**config.mk**
```make
export PLATFORM = ihp-sg13g2
export DESIGN_NAME = debug_uart_rx
export DESIGN_NICKNAME = d
export VERILOG_FILES = /design/src/rtl/debug_uart_pkg.sv /design/src/rtl/debug_rx_fifo.sv /design/src/rtl/debug_uart_rx.sv
export SDC_FILE = /design/constraint.sdc
export NUM_CORES = 1
export LEC_CHECK = 0
export BUFFER_PORTS_ARGS = -buffer_cell sg13g2_buf_2
export CORE_MARGIN = 25
export CORE_UTILIZATION = 60
export DETAILED_ROUTE_END_ITERATION = 16
export PLACE_DENSITY = 0.94
export REMOVE_ABC_BUFFERS = 1
export SKIP_LAST_GASP = 1
export SYNTH_ARGS = -nofsm -noshare
export SYNTH_HDL_FRONTEND = slang
export SYNTH_SLANG_ARGS = --single-unit
export TNS_END_PERCENT = 10
```
**constraint.sdc**
```tcl
create_clock -name clk_i -period 2.89 [get_ports clk_i]
set_clock_uncertainty 0.2 [all_clocks]
set_input_delay 0 -clock clk_i [delete_from_list [all_inputs] [get_ports clk_i]]
set_output_delay 0 -clock clk_i [all_outputs]
set_load 0.05 [all_outputs]
```
**src/rtl/debug_uart_pkg.sv**
```systemverilog
// Shared constants and types for the debug UART receiver: register offsets,
// STATUS bit positions, receive FSM states and divisor clamping.
package debug_uart_pkg;

    localparam logic [1:0] REG_DATA   = 2'd0;
    localparam logic [1:0] REG_STATUS = 2'd1;
    localparam logic [1:0] REG_DIV    = 2'd2;

    localparam int STAT_NOT_EMPTY = 0;
    localparam int STAT_OVERRUN   = 1;
    localparam int STAT_FRAME_ERR = 2;
    localparam int STAT_COUNT_LSB = 8;

    localparam logic [15:0] MIN_DIV = 16'd2;

    typedef enum logic [1:0] {
        IDLE,
        START,
        DATA,
        STOP
    } rx_state_t;

    // The half-bit start delay is d>>1, so a divisor below 2 would never tick.
    function automatic logic [15:0] clamp_div(input logic [15:0] v);
        return (v < MIN_DIV) ? MIN_DIV : v;
    endfunction

endpackage

```
**src/rtl/debug_rx_fifo.sv**
```systemverilog
// Byte FIFO with show-ahead read data. Pop is resolved before push, so a
// full FIFO accepts a push in the same cycle as a pop.
module debug_rx_fifo #(
    parameter int DEPTH = 16
) (
    input  logic                     clk_i,
    input  logic                     rst_i,
    input  logic                     push_i,
    input  logic                     pop_i,
    input  logic [7:0]               wdata_i,
    output logic [7:0]               rdata_o,
    output logic                     empty_o,
    output logic                     full_o,
    output logic [$clog2(DEPTH):0]   count_o
);

    localparam int AW = $clog2(DEPTH);
    localparam logic [AW:0] PTR_ONE = {{AW{1'b0}}, 1'b1};

    logic [7:0]  mem_q [DEPTH];
    logic [AW:0] wr_ptr_q, wr_ptr_d;
    logic [AW:0] rd_ptr_q, rd_ptr_d;
    logic        pop_ok, push_ok;

    assign empty_o = (wr_ptr_q == rd_ptr_q);
    assign full_o  = (wr_ptr_q[AW] != rd_ptr_q[AW]) &&
                     (wr_ptr_q[AW-1:0] == rd_ptr_q[AW-1:0]);
    assign count_o = wr_ptr_q - rd_ptr_q;
    assign rdata_o = mem_q[rd_ptr_q[AW-1:0]];

    assign pop_ok  = pop_i && !empty_o;
    assign push_ok = push_i && (!full_o || pop_ok);

    always_comb begin
        wr_ptr_d = wr_ptr_q;
        rd_ptr_d = rd_ptr_q;
        if (push_ok) wr_ptr_d = wr_ptr_q + PTR_ONE;
        if (pop_ok)  rd_ptr_d = rd_ptr_q + PTR_ONE;
    end

    always_ff @(posedge clk_i) begin
        if (rst_i) begin
            wr_ptr_q <= '0;
            rd_ptr_q <= '0;
        end else begin
            wr_ptr_q <= wr_ptr_d;
            rd_ptr_q <= rd_ptr_d;
        end
    end

    always_ff @(posedge clk_i) begin
        if (push_ok) mem_q[wr_ptr_q[AW-1:0]] <= wdata_i;
    end

endmodule

```
**src/rtl/debug_uart_rx.sv**
```systemverilog
// Memory-mapped 8N1 receiver for the debug port: synchroniser, receive FSM,
// byte FIFO and a four-word register window.
//   state | meaning
//   IDLE  | waiting for a falling edge on the synchronised line
//   START | half a bit in, confirm the start bit (high = glitch)
//   DATA  | sample 8 data bits, LSB first, one per bit time
//   STOP  | sample stop bit: high pushes the byte, low flags a framing error
module debug_uart_rx
    import debug_uart_pkg::*;
#(
    parameter logic [31:0] BASE_ADDR   = 32'hf00000e0,
    parameter int          FIFO_DEPTH  = 16,
    parameter logic [15:0] DEFAULT_DIV = 16'd434
) (
    input  logic        clk_i,
    input  logic        rst_i,
    input  logic        rx_i,
    input  logic        stb_i,
    input  logic [31:0] addr_i,
    input  logic [3:0]  we_i,
    input  logic [31:0] data_i,
    output logic [31:0] data_o,
    output logic        irq_o
);

    localparam int CW = $clog2(FIFO_DEPTH) + 1;

    logic          sync1_q, rxs_q, rxs_prev_q;
    rx_state_t     state_q, state_d;
    logic [15:0]   cnt_q, cnt_d;
    logic [15:0]   d_q, d_d;
    logic [2:0]    bit_q, bit_d;
    logic [7:0]    shreg_q, shreg_d;
    logic [15:0]   div_q, div_d;
    logic          overrun_q, overrun_d;
    logic          frame_err_q, frame_err_d;
    logic [31:0]   data_q, data_d;
    logic          irq_q, irq_d;

    logic          tick, push_req, frame_set, overrun_set;
    logic          hit, rd, wr, pop_req, stat_clr;
    logic [1:0]    off;
    logic [7:0]    fifo_rdata;
    logic          fifo_empty, fifo_full;
    logic [CW-1:0] fifo_count;
    logic [7:0]    count8;
    logic          unused_bits;

    assign unused_bits = ^{addr_i[1:0], data_i[31:16], we_i[3:2]};

    debug_rx_fifo #(.DEPTH(FIFO_DEPTH)) u_fifo (
        .clk_i   (clk_i),
        .rst_i   (rst_i),
        .push_i  (push_req),
        .pop_i   (pop_req),
        .wdata_i (shreg_q),
        .rdata_o (fifo_rdata),
        .empty_o (fifo_empty),
        .full_o  (fifo_full),
        .count_o (fifo_count)
    );

    assign count8 = 8'(fifo_count);

    // The counter is loaded with a bit time and the event fires on the cycle
    // it would reach zero, so the sampling period is exactly d clocks.
    assign tick = (cnt_q == 16'd1);

    always_comb begin
        state_d   = state_q;
        cnt_d     = cnt_q;
        d_d       = d_q;
        bit_d     = bit_q;
        shreg_d   = shreg_q;
        push_req  = 1'b0;
        frame_set = 1'b0;
        case (state_q)
            IDLE: begin
                if (rxs_prev_q && !rxs_q) begin
                    d_d     = div_q;
                    cnt_d   = div_q >> 1;
                    state_d = START;
                end
            end
            START: begin
                if (tick) begin
                    if (!rxs_q) begin
                        cnt_d   = d_q;
                        bit_d   = 3'd0;
                        state_d = DATA;
                    end else begin
                        state_d = IDLE;
                    end
                end else begin
                    cnt_d = cnt_q - 16'd1;
                end
            end
            DATA: begin
                if (tick) begin
                    shreg_d = {rxs_q, shreg_q[7:1]};
                    cnt_d   = d_q;
                    bit_d   = bit_q + 3'd1;
                    if (bit_q == 3'd7) state_d = STOP;
                end else begin
                    cnt_d = cnt_q - 16'd1;
                end
            end
            STOP: begin
                if (tick) begin
                    push_req  = rxs_q;
                    frame_set = !rxs_q;
                    state_d   = IDLE;
                end else begin
                    cnt_d = cnt_q - 16'd1;
                end
            end
            default: state_d = IDLE;
        endcase
    end

    assign hit      = (addr_i[31:4] == BASE_ADDR[31:4]);
    assign off      = addr_i[3:2];
    assign rd       = stb_i && hit && (we_i == 4'b0000);
    assign wr       = stb_i && hit && (we_i != 4'b0000);
    assign pop_req  = rd && (off == REG_DATA) && !fifo_empty;
    assign stat_clr = wr && (off == REG_STATUS) && we_i[0];

    // A pop in the same cycle frees a slot, so only a push with no pop overruns.
    assign overrun_set = push_req && fifo_full && !pop_req;

    always_comb begin
        overrun_d   = overrun_set || (overrun_q && !(stat_clr && data_i[STAT_OVERRUN]));
        frame_err_d = frame_set || (frame_err_q && !(stat_clr && data_i[STAT_FRAME_ERR]));
        div_d       = div_q;
        if (wr && (off == REG_DIV) && (we_i[1:0] == 2'b11))
            div_d = clamp_div(data_i[15:0]);
        data_d = data_q;
        if (rd) begin
            case (off)
                REG_DATA:   data_d = fifo_empty ? 32'd0 : {24'd0, fifo_rdata};
                REG_STATUS: data_d = {16'd0, count8, 5'd0, frame_err_q, overrun_q, !fifo_empty};
                REG_DIV:    data_d = {16'd0, div_q};
                default:    data_d = 32'd0;
            endcase
        end
        irq_d = !fifo_empty;
    end

    always_ff @(posedge clk_i) begin
        if (rst_i) begin
            sync1_q     <= 1'b1;
            rxs_q       <= 1'b1;
            rxs_prev_q  <= 1'b1;
            state_q     <= IDLE;
            cnt_q       <= '0;
            d_q         <= DEFAULT_DIV;
            bit_q       <= '0;
            shreg_q     <= '0;
            div_q       <= DEFAULT_DIV;
            overrun_q   <= 1'b0;
            frame_err_q <= 1'b0;
            data_q      <= '0;
            irq_q       <= 1'b0;
        end else begin
            sync1_q     <= rx_i;
            rxs_q       <= sync1_q;
            rxs_prev_q  <= rxs_q;
            state_q     <= state_d;
            cnt_q       <= cnt_d;
            d_q         <= d_d;
            bit_q       <= bit_d;
            shreg_q     <= shreg_d;
            div_q       <= div_d;
            overrun_q   <= overrun_d;
            frame_err_q <= frame_err_d;
            data_q      <= data_d;
            irq_q       <= irq_d;
        end
    end

    assign data_o = data_q;
    assign irq_o  = irq_q;

endmodule
```
Word level (Yosys, flattened, before mapping)

Memory sizes are Yosys's and may differ from the RTL's. A register that Yosys moved wholly into a read port is not among the register bits.
Index checks and enable logic that the tools add are counted.

Register bits: 109
RAM bits: 128
Memories kept: 1

Memories:

| memory       | depth | width | read ports | clocked after memory_dff | wr ports | line                | RTL |
|---|---|---|---|---|---|---|---|
| u_fifo.mem_q | 16    | 8     | 1          | 1                        | 1        | debug_rx_fifo.sv:20 | `logic [7:0] mem_q [DEPTH];` |

Add/subtract/negate cells: 5
Order comparisons: 1
Equality and inequality tests: 20
Muxes and demuxes: 28
Reduce and logical (&&, ||, !) cells: 38

Operators by type and width:

| kind                  | count |
|---|---|
| $mux 16               | 6 |
| $pmux 16 s4           | 1 |
| $pmux 16 s3           | 1 |
| $eq 28x28->1 const B  | 1 |
| $logic_and 1x1->1     | 19 |
| $eq 16x1->1 const B   | 1 |
| $lt 16x2->1 const B   | 1 |
| $sub 16x1->16 const B | 1 |
| $ne 2x2->1 const B    | 7 |
| $mux 2                | 6 |
| $add 5x1->5 const B   | 2 |
| $mux 3                | 3 |
| $eq 2x2->1 const B    | 4 |
| $mux 4                | 2 |
| $mux 8                | 1 |
| $pmux 2 s4            | 1 |
| $logic_not 1->1       | 6 |
| $mux 1                | 6 |
| $pmux 3 s2            | 1 |
| $eq 5x5->1            | 1 |
| $reduce_and 5->1      | 1 |
| $sub 5x5->5           | 1 |
| $eq 2x1->1 const B    | 2 |
| $eq 4x4->1            | 1 |
| other kinds (12)      | 16 |

Depth between registers and ports, before layout

Gate-level depths: netlist of run 1.

Depth after elaboration: 10
Depth in mapped cells: 11
Gate-level depth less buffers: 6

Hierarchy

From an unflattened synthesis of run 1, not the netlist that was laid out.

Cell total of the unflattened synthesis: 993
Area, all modules: 20685.6 µm²

By module, submodules not included:

| module        | times used | cells each | area each (µm²) | seq. area each (µm²) |
|---|---|---|---|---|
| debug_rx_fifo | 1          | 459        | 12575.6         | 6956.4 |
| debug_uart_rx | 1          | 534        | 8110.0          | 4066.1 |

Least setup slack after synthesis of run 1

No wires, ideal clock.

Path kind: register to register
Start point: register cnt_q[12]
End point: memory u_fifo.mem_q[8][0]
Library setup time: 0.118 ns
Arrival: 1.426 ns
Data required time: 2.572 ns
Setup slack: 1.146 ns
Cell stages (with the launch flop): 11
Period minus slack after synthesis: 1.744 ns
Cell sequence: dfrbpq_1 -> buf_8 -> or4_1 -> or4_1 -> nor4_2 -> and4_1 -> buf_8 -> buf_16 -> o21ai_1 -> buf_4 -> mux2_1

Longest elaborated chain between the ends: 6

RTL lines:

| item                         | line                 | RTL |
|---|---|---|
| start: declaration           | debug_uart_rx.sv:30  | `logic [15:0] cnt_q, cnt_d;` |
| start signal: assignment     | debug_uart_rx.sv:169 | `cnt_q <= cnt_d;` |
| $eq 16x1->1                  | debug_uart_rx.sv:67  | `assign tick = (cnt_q == 16'd1);` |
| $mux 1                       | debug_uart_rx.sv:109 | `if (tick) begin` |
| $mux 1                       | debug_uart_rx.sv:77  | `case (state_q)` |
| $logic_and 1x1->1            | debug_rx_fifo.sv:32  | `assign push_ok = push_i && (!full_o \|\| pop_ok);` |
| $mux 1                       | debug_rx_fifo.sv:52  | `if (push_ok) mem_q[wr_ptr_q[AW-1:0]] <= wdata_i;` |
| $mux 1 (implied by the code) | debug_rx_fifo.sv:52  |  |
| end: declaration             | debug_rx_fifo.sv:20  |  |

Every way passes these cells.

Worst setup path in the final report of run 1

Start point: register u_fifo.wr_ptr_q[1]
End point: memory u_fifo.mem_q[0][5]

Longest elaborated chain between the ends: 8
Elaborated cells between the ends (all ways): 11

RTL lines:

| item                         | line                                      | RTL |
|---|---|---|
| start: declaration           | debug_rx_fifo.sv:21                       | `logic [AW:0] wr_ptr_q, wr_ptr_d;` |
| start signal: assignment     | debug_rx_fifo.sv:46                       | `wr_ptr_q <= wr_ptr_d;` |
| $eq 5x5->1                   | debug_rx_fifo.sv:25                       | `assign empty_o = (wr_ptr_q == rd_ptr_q);` |
| $logic_not 1->1              | debug_rx_fifo.sv:31, debug_uart_rx.sv:125 |  |
| $logic_and 1x1->1            | debug_uart_rx.sv:125                      | `assign pop_req = rd && (off == REG_DATA) && !fifo_empty;` |
| $logic_and 1x1->1            | debug_rx_fifo.sv:31                       | `assign pop_ok = pop_i && !empty_o;` |
| $logic_or 1x1->1             | debug_rx_fifo.sv:32                       |  |
| $logic_and 1x1->1            | debug_rx_fifo.sv:32                       |  |
| $mux 1                       | debug_rx_fifo.sv:52                       |  |
| $mux 1 (implied by the code) | debug_rx_fifo.sv:52                       |  |

Parallel ways exist; a longest one is shown, timed or not.

==> run summary, run 1 <==
crit path launch -> u_fifo.wr_ptr_q[1]$_SDFFE_PP0P_
Leakage -> 763 nW
Total GRT Usage -> 12.0%
Final min period -> 2.72 ns
reg-to-reg startpoint -> u_fifo.wr_ptr_q[1]$_SDFFE_PP0P_
gpl congestion -> 0.548
final setup margin -> 0.170 ns
Setup TNS -> 0 ns
Antenna Cells -> 0
synthesized area -> 20,700 um^2
placed cell area -> 22,600 um^2
Ports -> 105
share of cells above drive strength 1 -> 9.33%
Max Freq -> 368 MHz
type of the worst setup path -> flop to flop
root buffer cell -> buf_8
Slew Limit Fails -> 0
Hold Startpoint -> rst_i
clock slew at reported path FFs -> 0.03 ns
outcome -> finished clean
CP max FO -> 8
Seq/Total Area, Yosys -> 53.1%
Worst Path Buf+Inv -> 1
Hold Slack -> 0.0581 ns
initial drt markers -> 869
Final HPWL DP -> 30,800 um
CTS tree -> done
crit path capture type -> flop
Critical Path RT -> 2.85 ns
CTS H-tree depth -> 3
clk buf depth -> 3
Antenna Nets Post-Route -> 0
tap cells -> 0
worst slack at placement -> 0.390 ns
largest net degree at the start of global routing -> 9
Post-Route WL -> 51,100 um
Least-Margin Pin Slew -> 0.865 ns
Via density -> 7.14
pwr dens -> 296 nW/um^2
Clock Latency Late Sink -> 0.29 ns
global-route wire length before repair -> 75,000 um
crit path max-delay cell type -> o21ai_1
port bufs -> 70
final hold violation count -> 0
# clock sinks -> 225
Max-Cap Viols -> 0
slew margin rel. -> 65.5%
via count -> 9,568
Yosys cell types -> 38
Cells after Synth -> 992
initial antenna violation count -> 0
Area Overhead vs Synth -> 19.8%
dominant delay contributor by cell family on the critical path -> simple AND/OR/NAND/NOR gates
WL/cell -> 38.2 um
design area -> 24,800 um^2
FF+latch count, synth -> 225
Hold Crit Class -> input port to flop
vias in the first global route -> 9,256
Die Width -> 236 um
die area -> 55,700 um^2
most common flop cell mapped by yosys -> dfrbpq_1
Synth warnings -> 1
syn_area_per_cell -> 20.9 um^2
CP Cell Sequence -> xor2_1 > nor4_2 > nand2_1 > and4_1 > buf_1 > o21ai_1 > mux2_1
Startpoint Class -> flop
Initial Util -> 61.7%
fin nets -> 1,409
core area -> 33,600 um^2
Crit path arrival time -> 2.68 ns
final setup fails -> 0
CTS Buf Count -> 38
total grt overflow -> 0
Max VDD drop -> 2.62 mV
RSZ-0062 raised after global routing -> false
drt drc -> 0
max-fanout violation count -> 0
Initial DRT Pass Iterations -> 5
fin crit share -> 94.1%
row cnt -> 48
Max stage delay on crit path -> 0.69 ns
chip height -> 236 um
## final timing paths
kind	slack, ns	end	depth (start not counted)
min reg2reg	0.08	rxs_q$_SDFF_PP1_	1
max	0.17	u_fifo.mem_q[0][5]$_DFFE_PP_	7
min	0.06	cnt_q[11]$_SDFFE_PP0P_	3
max reg2reg	0.17	u_fifo.mem_q[0][5]$_DFFE_PP_	7
## placed cells by master (no fill, tap or decap), drive strengths merged
cell	Yosys	final
a21o	5	5
a21oi	60	60
a221oi	31	31
a22oi	5	5
and2	9	9
and3	3	3
and4	3	3
buf	115	190
dfrbpq	225	225
dlygate4sd3	0	33
inv	22	23
mux2	155	155
mux4	38	38
nand2	66	66
nand2b	13	13
nand3	15	15
nand3b	3	3
nand4	10	10
nor2	51	51
nor2b	21	21
nor3	27	27
nor4	20	20
o21ai	36	36
or2	31	31
or3	5	5
or4	6	6
tiehi	1	225
tielo	1	16
xnor2	6	6
xor2	9	9
## tightest hold or removal path: stages
cell and delay (ns):
dlygate4sd3_1 0.34, buf_2 0.12, a21oi_1 0.05
## flip-flops by register name (all words and copies together), names as in the netlist, 2 cells and up, named ones only
signal and flops:
div_q 16, cnt_q 16, data_o 16, state_q 2, u_fifo.rd_ptr_q 5, u_fifo.mem_q 128, bit_q 3, d_q 16
u_fifo.wr_ptr_q 5, shreg_q 8
## timing repair
item,CTS,global route
hold buffers,33,0
resized for setup,0,0
hold endpoints to repair,48,0
setup buffers,0,0
## report_power, final
group	internal [W]	switching [W]
logic	0.0000801	0.000179
registers	0.00421	0.00000934
clock network	0.00189	0.000993
total	0.00617	0.00118
## final cells by class
cell class              count  area (um^2)
repair buffers            181         1740
flip-flops and latches    225        11000
tie cells                 241         1750
clock buffers              42         1710
multi-input cells         628         8500
clock inverters             1         5.44
fillers                  1140         8770
inverters                  22          120
## metrics by stage
stage	cells	util (%)	power, W
global placement	1264	67.2	0.00445
detailed placement	1264	67.2	0.00446
finish	1340	73.9	0.00736
floorplan	1116	-	0.00438
CTS	1340	73.9	0.00729
global route	1340	73.9	0.00747
## synthesized netlist by cell type (13+ instances only)
cell      instances  area share (%)
buf_1            83             2.9
nor3_1           24             1.0
nand3_1          15            0.66
inv_1            22            0.58
nor2_1           51             1.8
or2_1            31             1.4
a21oi_1          58             2.5
dfrbpq_1        225              53
nor2b_1          20            0.87
nor4_1           16            0.84
mux4_1           38             7.0
a221oi_1         31             2.2
o21ai_1          36             1.6
buf_4            22             1.5
nand2b_1         13            0.57
mux2_1          155              14
nand2_1          65             2.3
## cell families (layout without fill, tap and decap cells)
family | after synthesis | count (layout) | synth area share, %
buf+inv | 137 | 246 | 5.84
compound gates | 137 | 137 | 6.99
xor+xnor | 15 | 15 | 1.05
mux | 193 | 193 | 20.5
other cells | 2 | 241 | 0.0700
flops | 225 | 225 | 53.1
simple gates | 283 | 283 | 12.4
## routing by layer
layer	GRT usage [%]	wire [um]	vias up
Metal1	-	-	4200
Metal2	32.8	26300	4540
Metal3	15.0	18400	805
Metal4	2.52	6260	23
Metal5	0.0754	156	-
Note: power is estimated with default switching activity, not from simulation.
==> run 2: changes to the inputs <==
Settings changed: SYNTH_HIERARCHICAL set to 1.
==> run summary, run 2 <==
initial antenna violation count -> 1 (+1)
Area Overhead vs Synth -> 19.6%
Cells after Synth -> 993 (+0.10%)
tap cells -> 0 (unchanged)
most frequent cells in the layout -> dfrbpq_1 (225), tiehi (225), mux2_1 (129)
Max VDD drop -> 5.22 mV (+99%)
power share of the combinational group -> 3.7% (+0.2 points)
cts hold-fix bufs -> 37 (+12%)
drt drc -> 0 (unchanged)
non-filler cells, final -> 1,354 (+1.0%)
Max-Cap Viols -> 0 (unchanged)
Fillers -> 1,154 (+1.2%)
Post-Route WL -> 53,800 um (+5.2%)
# clock sinks -> 225 (unchanged)
crit path launch -> cnt_q[2]$_SDFFE_PP0P_
Setup TNS -> 0 ns (unchanged)
Antenna Nets Post-Route -> 0 (unchanged)
max-fanout violation count -> 0 (unchanged)
initial drt markers -> 1,340 (+54%)
chip height -> 236 um (-0.12%)
root buffer cell -> buf_8
vias in the first global route -> 9,515 (+2.8%)
WL/cell -> 39.7 um (+4.1%)
CP max FO -> 8 (unchanged)
reg2reg end -> u_fifo/mem_q[10][2]$_DFFE_PP_
Synth warnings -> 4 (+3)
reg2reg path depth -> 8 (+1)
die area -> 55,500 um^2 (-0.23%)
Hold Startpoint -> we_i[1]
outcome -> finished clean
Pint -> 0.00619 W (+0.24%)
fin nets -> 1,422 (+0.92%)
total grt overflow -> 0 (unchanged)
CTS tree -> done
slew margin rel. -> 77.1% (+12 points)
DP Cell Count -> 1,273 (+0.71%)
Reg power frac -> 57.2% (about the same)
area leader, netlist -> dfrbpq_1
Critical Path RT -> 2.86 ns (about the same)
worst slack at placement -> 0.233 ns (-0.157 ns)
Leakage -> 758 nW (-0.67%)
via count -> 9,802 (+2.4%)
Final HPWL DP -> 31,800 um (+3.3%)
reg-to-reg startpoint -> cnt_q[2]$_SDFFE_PP0P_
crit path capture type -> flop
CTS Buf Count -> 38 (unchanged)
design area -> 24,700 um^2 (-0.41%)
Seq/Total Area, Yosys -> 53.3% (+0.16 points)
port bufs -> 70 (unchanged)
final setup fails -> 0 (unchanged)
gpl congestion -> 0.588 (+7.3%)
Hold Crit Class -> input port to flop
final setup margin -> 0.178 ns (+0.00822 ns)
Crit path arrival time -> 2.68 ns (about the same)
global-route wire length before repair -> 78,400 um (+4.6%)
sw power -> 0.00121 W (+2.5%)
CTS resizes -> 0 (unchanged)
type of the worst setup path -> flop to flop
Post-CTS Setup Bufs -> 0 (unchanged)
fin crit share -> 93.8% (-0.28 points)
flop-to-flop setup slack -> 0.18 ns (about the same)
largest net degree at the start of global routing -> 9 (unchanged)
final hold violation count -> 0 (unchanged)
share of the synthesized area in the top cell type -> 53.3% (+0.16 points)
Die Width -> 236 um (-0.12%)
core area -> 33,500 um^2 (-0.26%)
RSZ-0062 raised after global routing -> false
WHS Path Cells -> 5 (+2)
row cnt -> 48 (unchanged)
utilization after layout -> 73.8% (-0.11 points)
Slew Limit Fails -> 0 (unchanged)
Least-Margin Pin Slew -> 0.575 ns (-0.290 ns)
CTS H-tree depth -> 3 (unchanged)
Max Freq -> 369 MHz (+0.30%)
Final min period -> 2.71 ns (-0.00821 ns)
share of cells above drive strength 1 -> 9.46% (+0.13 points)
clk buf depth -> 3 (unchanged)
switching share of power -> 16.4% (+0.31 points)
Total GRT Usage -> 12.7% (+0.66 points)
Startpoint Class -> flop
Initial DRT Pass Iterations -> 5 (unchanged)
Clk pwr share -> 39.1% (about the same)
placed cell area -> 22,400 um^2 (-0.76%)
Yosys cell types -> 38 (unchanged)
clock slew at reported path FFs -> 0.03 ns (about the same)
Via density -> 7.24 (+1.4%)
syn_area_per_cell -> 20.8 um^2 (-0.40%)
FF+latch count, synth -> 225 (unchanged)
Hold Path Sink -> data_o[6]$_SDFFE_PP0P_
pwr dens -> 299 nW/um^2 (+1.0%)
Clock Latency Late Sink -> 0.30 ns (about the same)
Initial Util -> 61.7% (about the same)
Register Area -> 11,000 um^2 (unchanged)
Synth area leaders -> dfrbpq_1 (53%), mux2_1 (11%), mux4_1 (7.4%), nand2_1 (3.9%), a21oi_1 (3.1%)
area occupied by multi-input gates -> 8340 um^2 (-1.8%)
most common flop cell mapped by yosys -> dfrbpq_1
Largest register FFs -> 128 (unchanged)
most common cell in the netlist -> dfrbpq_1
synthesized area -> 20,700 um^2 (-0.30%)
Ports -> 105 (unchanged)
Post-synth top cells -> dfrbpq_1 (225), mux2_1 (129), nand2_1 (111)
run 2: kinds of logic (layout without fill, tap and decap cells):
logic type	after synthesis	count (layout)	synth area share, %
AOI/OAI and AO/OA	141	141	6.75
xor gates and xnor gates	19	19	1.33
buffers and inverters	124	246	6.27
DFF	225	225	53.3
muxes	169	169	18.7
other	3	242	0.105
and+or+nand+nor	312	312	13.6
run 2: layout make-up:
class,instances,area share [%]
inverters,14,0.308
multi-input cells,641,33.7
repair buffers,189,7.41
flip-flops and latches,225,44.5
diodes,1,0.0220
clock buffers,42,6.91
tie cells,241,7.07
clock inverters,1,0.0220
run 2: per-layer routing:
layer   GRT usage [%]  share of wire [%]  routed length, um  vias to the layer above
Metal1              -                  -                  -                     4208
Metal2           33.5                 48              25900                     4677
Metal3           16.0                 37              20000                      890
Metal4           3.64                 14               7780                       27
Metal5              0               0.21                112                        -
run 2: through the flow:
stage               total power, W  hold slack, ns
finish                     0.00740          0.0348
detailed placement         0.00448         -0.0318
CTS                        0.00731         0.00294
global route               0.00751          0.0409
global placement           0.00447         -0.0345
floorplan                  0.00440          -0.147
run 2: worst max path at each step:
stage	end	slack [ns]	cells past startpoint
after global placement	u_fifo/mem_q[5][1]$_DFFE_PP_	0.37	12
after floorplan	u_fifo/mem_q[4][0]$_DFFE_PP_	0.15	9
final	u_fifo/mem_q[10][2]$_DFFE_PP_	0.18	8
after detailed placement	u_fifo/mem_q[5][1]$_DFFE_PP_	0.23	12
after CTS	data_o[2]$_SDFFE_PP0P_	0.22	9
after global routing	u_fifo/mem_q[10][2]$_DFFE_PP_	0.08	8
run 2: power groups by stage:
stage	sequential [W]	combinational, W	clock, W
floorplan	0.00426	0.000136	0
global placement	0.00427	0.000203	0
detailed placement	0.00427	0.000211	0
CTS	0.00423	0.000239	0.00284
global route	0.00423	0.000294	0.00298
finish	0.00423	0.000274	0.00289
run 2: critical path: stages, from the launching register on:
cell and delay (ns):
dfrbpq_1 0.22, or4_1 0.25, or2_1 0.16, inv_1 0.04, nand4_1 0.12, nor3_1 0.41
nand3b_1 0.39, nor3_2 0.51, mux2_1 0.28
==> run 3: changes to the inputs <==
Settings changed: PLACE_DENSITY 0.94 to 0.79, RECOVER_POWER set to 25.
==> run summary, run 3 (synthesis results as in run 2) <==
core area -> 33,500 um^2 (unchanged)
Final HPWL DP -> 28,800 um (-9.6%)
Initial DRT Pass Iterations -> 5 (unchanged)
flop-to-flop setup slack -> 0.36 ns (+0.18 ns)
Max-Cap Viols -> 0 (unchanged)
Critical Path RT -> 2.86 ns (about the same)
area occupied by multi-input gates -> 8330 um^2 (-0.22%)
final setup margin -> 0.140 ns (-0.0377 ns)
CP Cell Sequence -> dlygate4sd3_1 > buf_1 > nor4_2 > dlygate4sd3_1 > nand2_2 > nor4_1 > dlygate4sd3_1 > buf_1 > nor2_1 > a21oi_1 > buf_2 > mux2_1
row cnt -> 48 (unchanged)
cell mode on critical path -> dlygate4sd3_1
Antenna Nets Post-Route -> 0 (unchanged)
max-fanout violation count -> 0 (unchanged)
Leakage -> 706 nW (-6.8%)
tap cells -> 0 (unchanged)
Max VDD drop -> 4.15 mV (-21%)
Startpoint Class -> input port
Register Area -> 11,000 um^2 (unchanged)
DP Cell Count -> 1,283 (+0.79%)
Initial Util -> 61.7% (unchanged)
Final min period -> 2.75 ns (+0.0377 ns)
final hold violation count -> 0 (unchanged)
via count -> 8,385 (-14%)
Hold Crit Class -> input port to flop
drt drc -> 0 (unchanged)
reg2reg path depth -> 10 (+2)
clk buf depth -> 3 (unchanged)
clock slew at reported path FFs -> 0.02 ns (about the same)
Area Overhead vs Synth -> 20.5%
fin nets -> 1,442 (+1.4%)
Max Freq -> 364 MHz (-1.4%)
WL/cell -> 29.2 um (-26%)
CTS tree -> done
Setup TNS -> 0 ns (unchanged)
top routing layer used -> Metal4
initial drt markers -> 588 (-56%)
outcome -> finished clean
Ports -> 105 (unchanged)
non-filler cells, final -> 1,373 (+1.4%)
slew margin rel. -> 81.2% (+4.1 points)
Slew Limit Fails -> 0 (unchanged)
crit path capture type -> flop
Clock Latency Late Sink -> 0.29 ns (about the same)
most frequent cells in the layout -> dfrbpq_1 (225), tiehi (225), mux2_1 (129)
global-route wire length before repair -> 61,700 um (-21%)
Largest register FFs -> 128 (unchanged)
CTS Buf Count -> 38 (unchanged)
Metal4 WL -> 1960 um (-75%)
chip height -> 236 um (unchanged)
total grt overflow -> 0 (unchanged)
Max stage delay on crit path -> 0.50 ns (about the same)
Antenna Cells -> 0 (-1)
root buffer cell -> buf_8
Metal3 wire length -> 16,400 um (-18%)
Via density -> 6.11 (-16%)
Hold Slack -> 0.0617 ns (+0.0269 ns)
CP max FO -> 8 (unchanged)
largest net degree at the start of global routing -> 9 (unchanged)
Post-Route WL -> 40,100 um (-25%)
Fillers -> 1,358 (+18%)
vias in the first global route -> 8,530 (-10%)
Die Width -> 236 um (unchanged)
Post-CTS Setup Bufs -> 0 (unchanged)
initial antenna violation count -> 0 (-1)
# clock sinks -> 225 (unchanged)
type of the worst setup path -> input port to flop
crit path max-delay cell type -> dlygate4sd3_1
gpl congestion -> 0.546 (-7.2%)
WHS Path Cells -> 6 (+1)
final setup fails -> 0 (unchanged)
worst slack at placement -> 0.335 ns (+0.102 ns)
share of cells above drive strength 1 -> 8.08% (-1.4 points)
Pwr Total -> 0.00729 W (-1.5%)
CTS H-tree depth -> 3 (unchanged)
Metal2 Routed Length -> 21,700 um (-16%)
pwr dens -> 293 nW/um^2 (-2.2%)
RSZ-0062 raised after global routing -> false
Least-Margin Pin Slew -> 0.473 ns (-0.103 ns)
fin crit share -> 95.1% (+1.3 points)
port bufs -> 70 (unchanged)
die area -> 55,500 um^2 (unchanged)
Total GRT Usage -> 9.61% (-3.1 points)
Crit path arrival time -> 2.72 ns (+0.04 ns)
[run 3: cell types whose count changed in the layout (fill, tap and decap cells not counted), sizes merged]
cell         previous run  this run
dlygate4sd3            37        47
antennanp               1         0
buf                   194       204
[run 3: layout make-up]
class | count | share of cell area (%)
Inverter | 14 | 0.306
Clock inverter | 1 | 0.0218
Tie cell | 241 | 7.02
Multi-Input combinational cell | 641 | 33.4
Sequential cell | 225 | 44.2
Clock buffer | 42 | 6.86
Timing Repair Buffer | 209 | 8.19
[run 3: metal layers]
layer / track usage (%) / vias to the layer above
Metal1: - / 4260
Metal2: 25.3 / 3836
Metal3: 14.1 / 289
Metal4: 0.285 / 0
Metal5: 0 / -
[run 3: final timing paths]
| check | startpoint | to |
|---|---|---|
| worst max register to register | u_fifo/rd_ptr_q[2]$_SDFFE_PP0P_ | u_fifo/mem_q[15][6]$_DFFE_PP_ |
| worst max-delay path | we_i[0] | u_fifo/mem_q[15][6]$_DFFE_PP_ |
| worst min register to register | sync1_q$_SDFF_PP1_ | rxs_q$_SDFF_PP1_ |
| worst min-delay path | addr_i[9] | data_o[3]$_SDFFE_PP0P_ |
[run 3: what timing repair did]
item,4_1_cts,5_1_grt
endpoints found under the hold margin,59,0
endpoints found under the setup margin,0,8
gates resized for setup,0,1
hold buffers,47,0
[run 3: report_power, final]
group          switching (W)  internal, W
clock network       0.000934      0.00188
registers          0.0000131      0.00422
logic               0.000158    0.0000826
total                0.00111      0.00619
[run 3: worst max-delay path: cells and delay by family]
kind	cells	cell delay [ns]
mux	1	0.19
buf+inv	6	1.79
compound gates	1	0.17
simple gates	4	0.57
[run 3: stage by stage]
step	cell area, um^2	util (%)
after floorplan	21200	-
after global placement	22500	67.1
after detailed placement	22500	67.1
after CTS	25000	74.5
after global routing	24900	74.4
final	24900	74.4
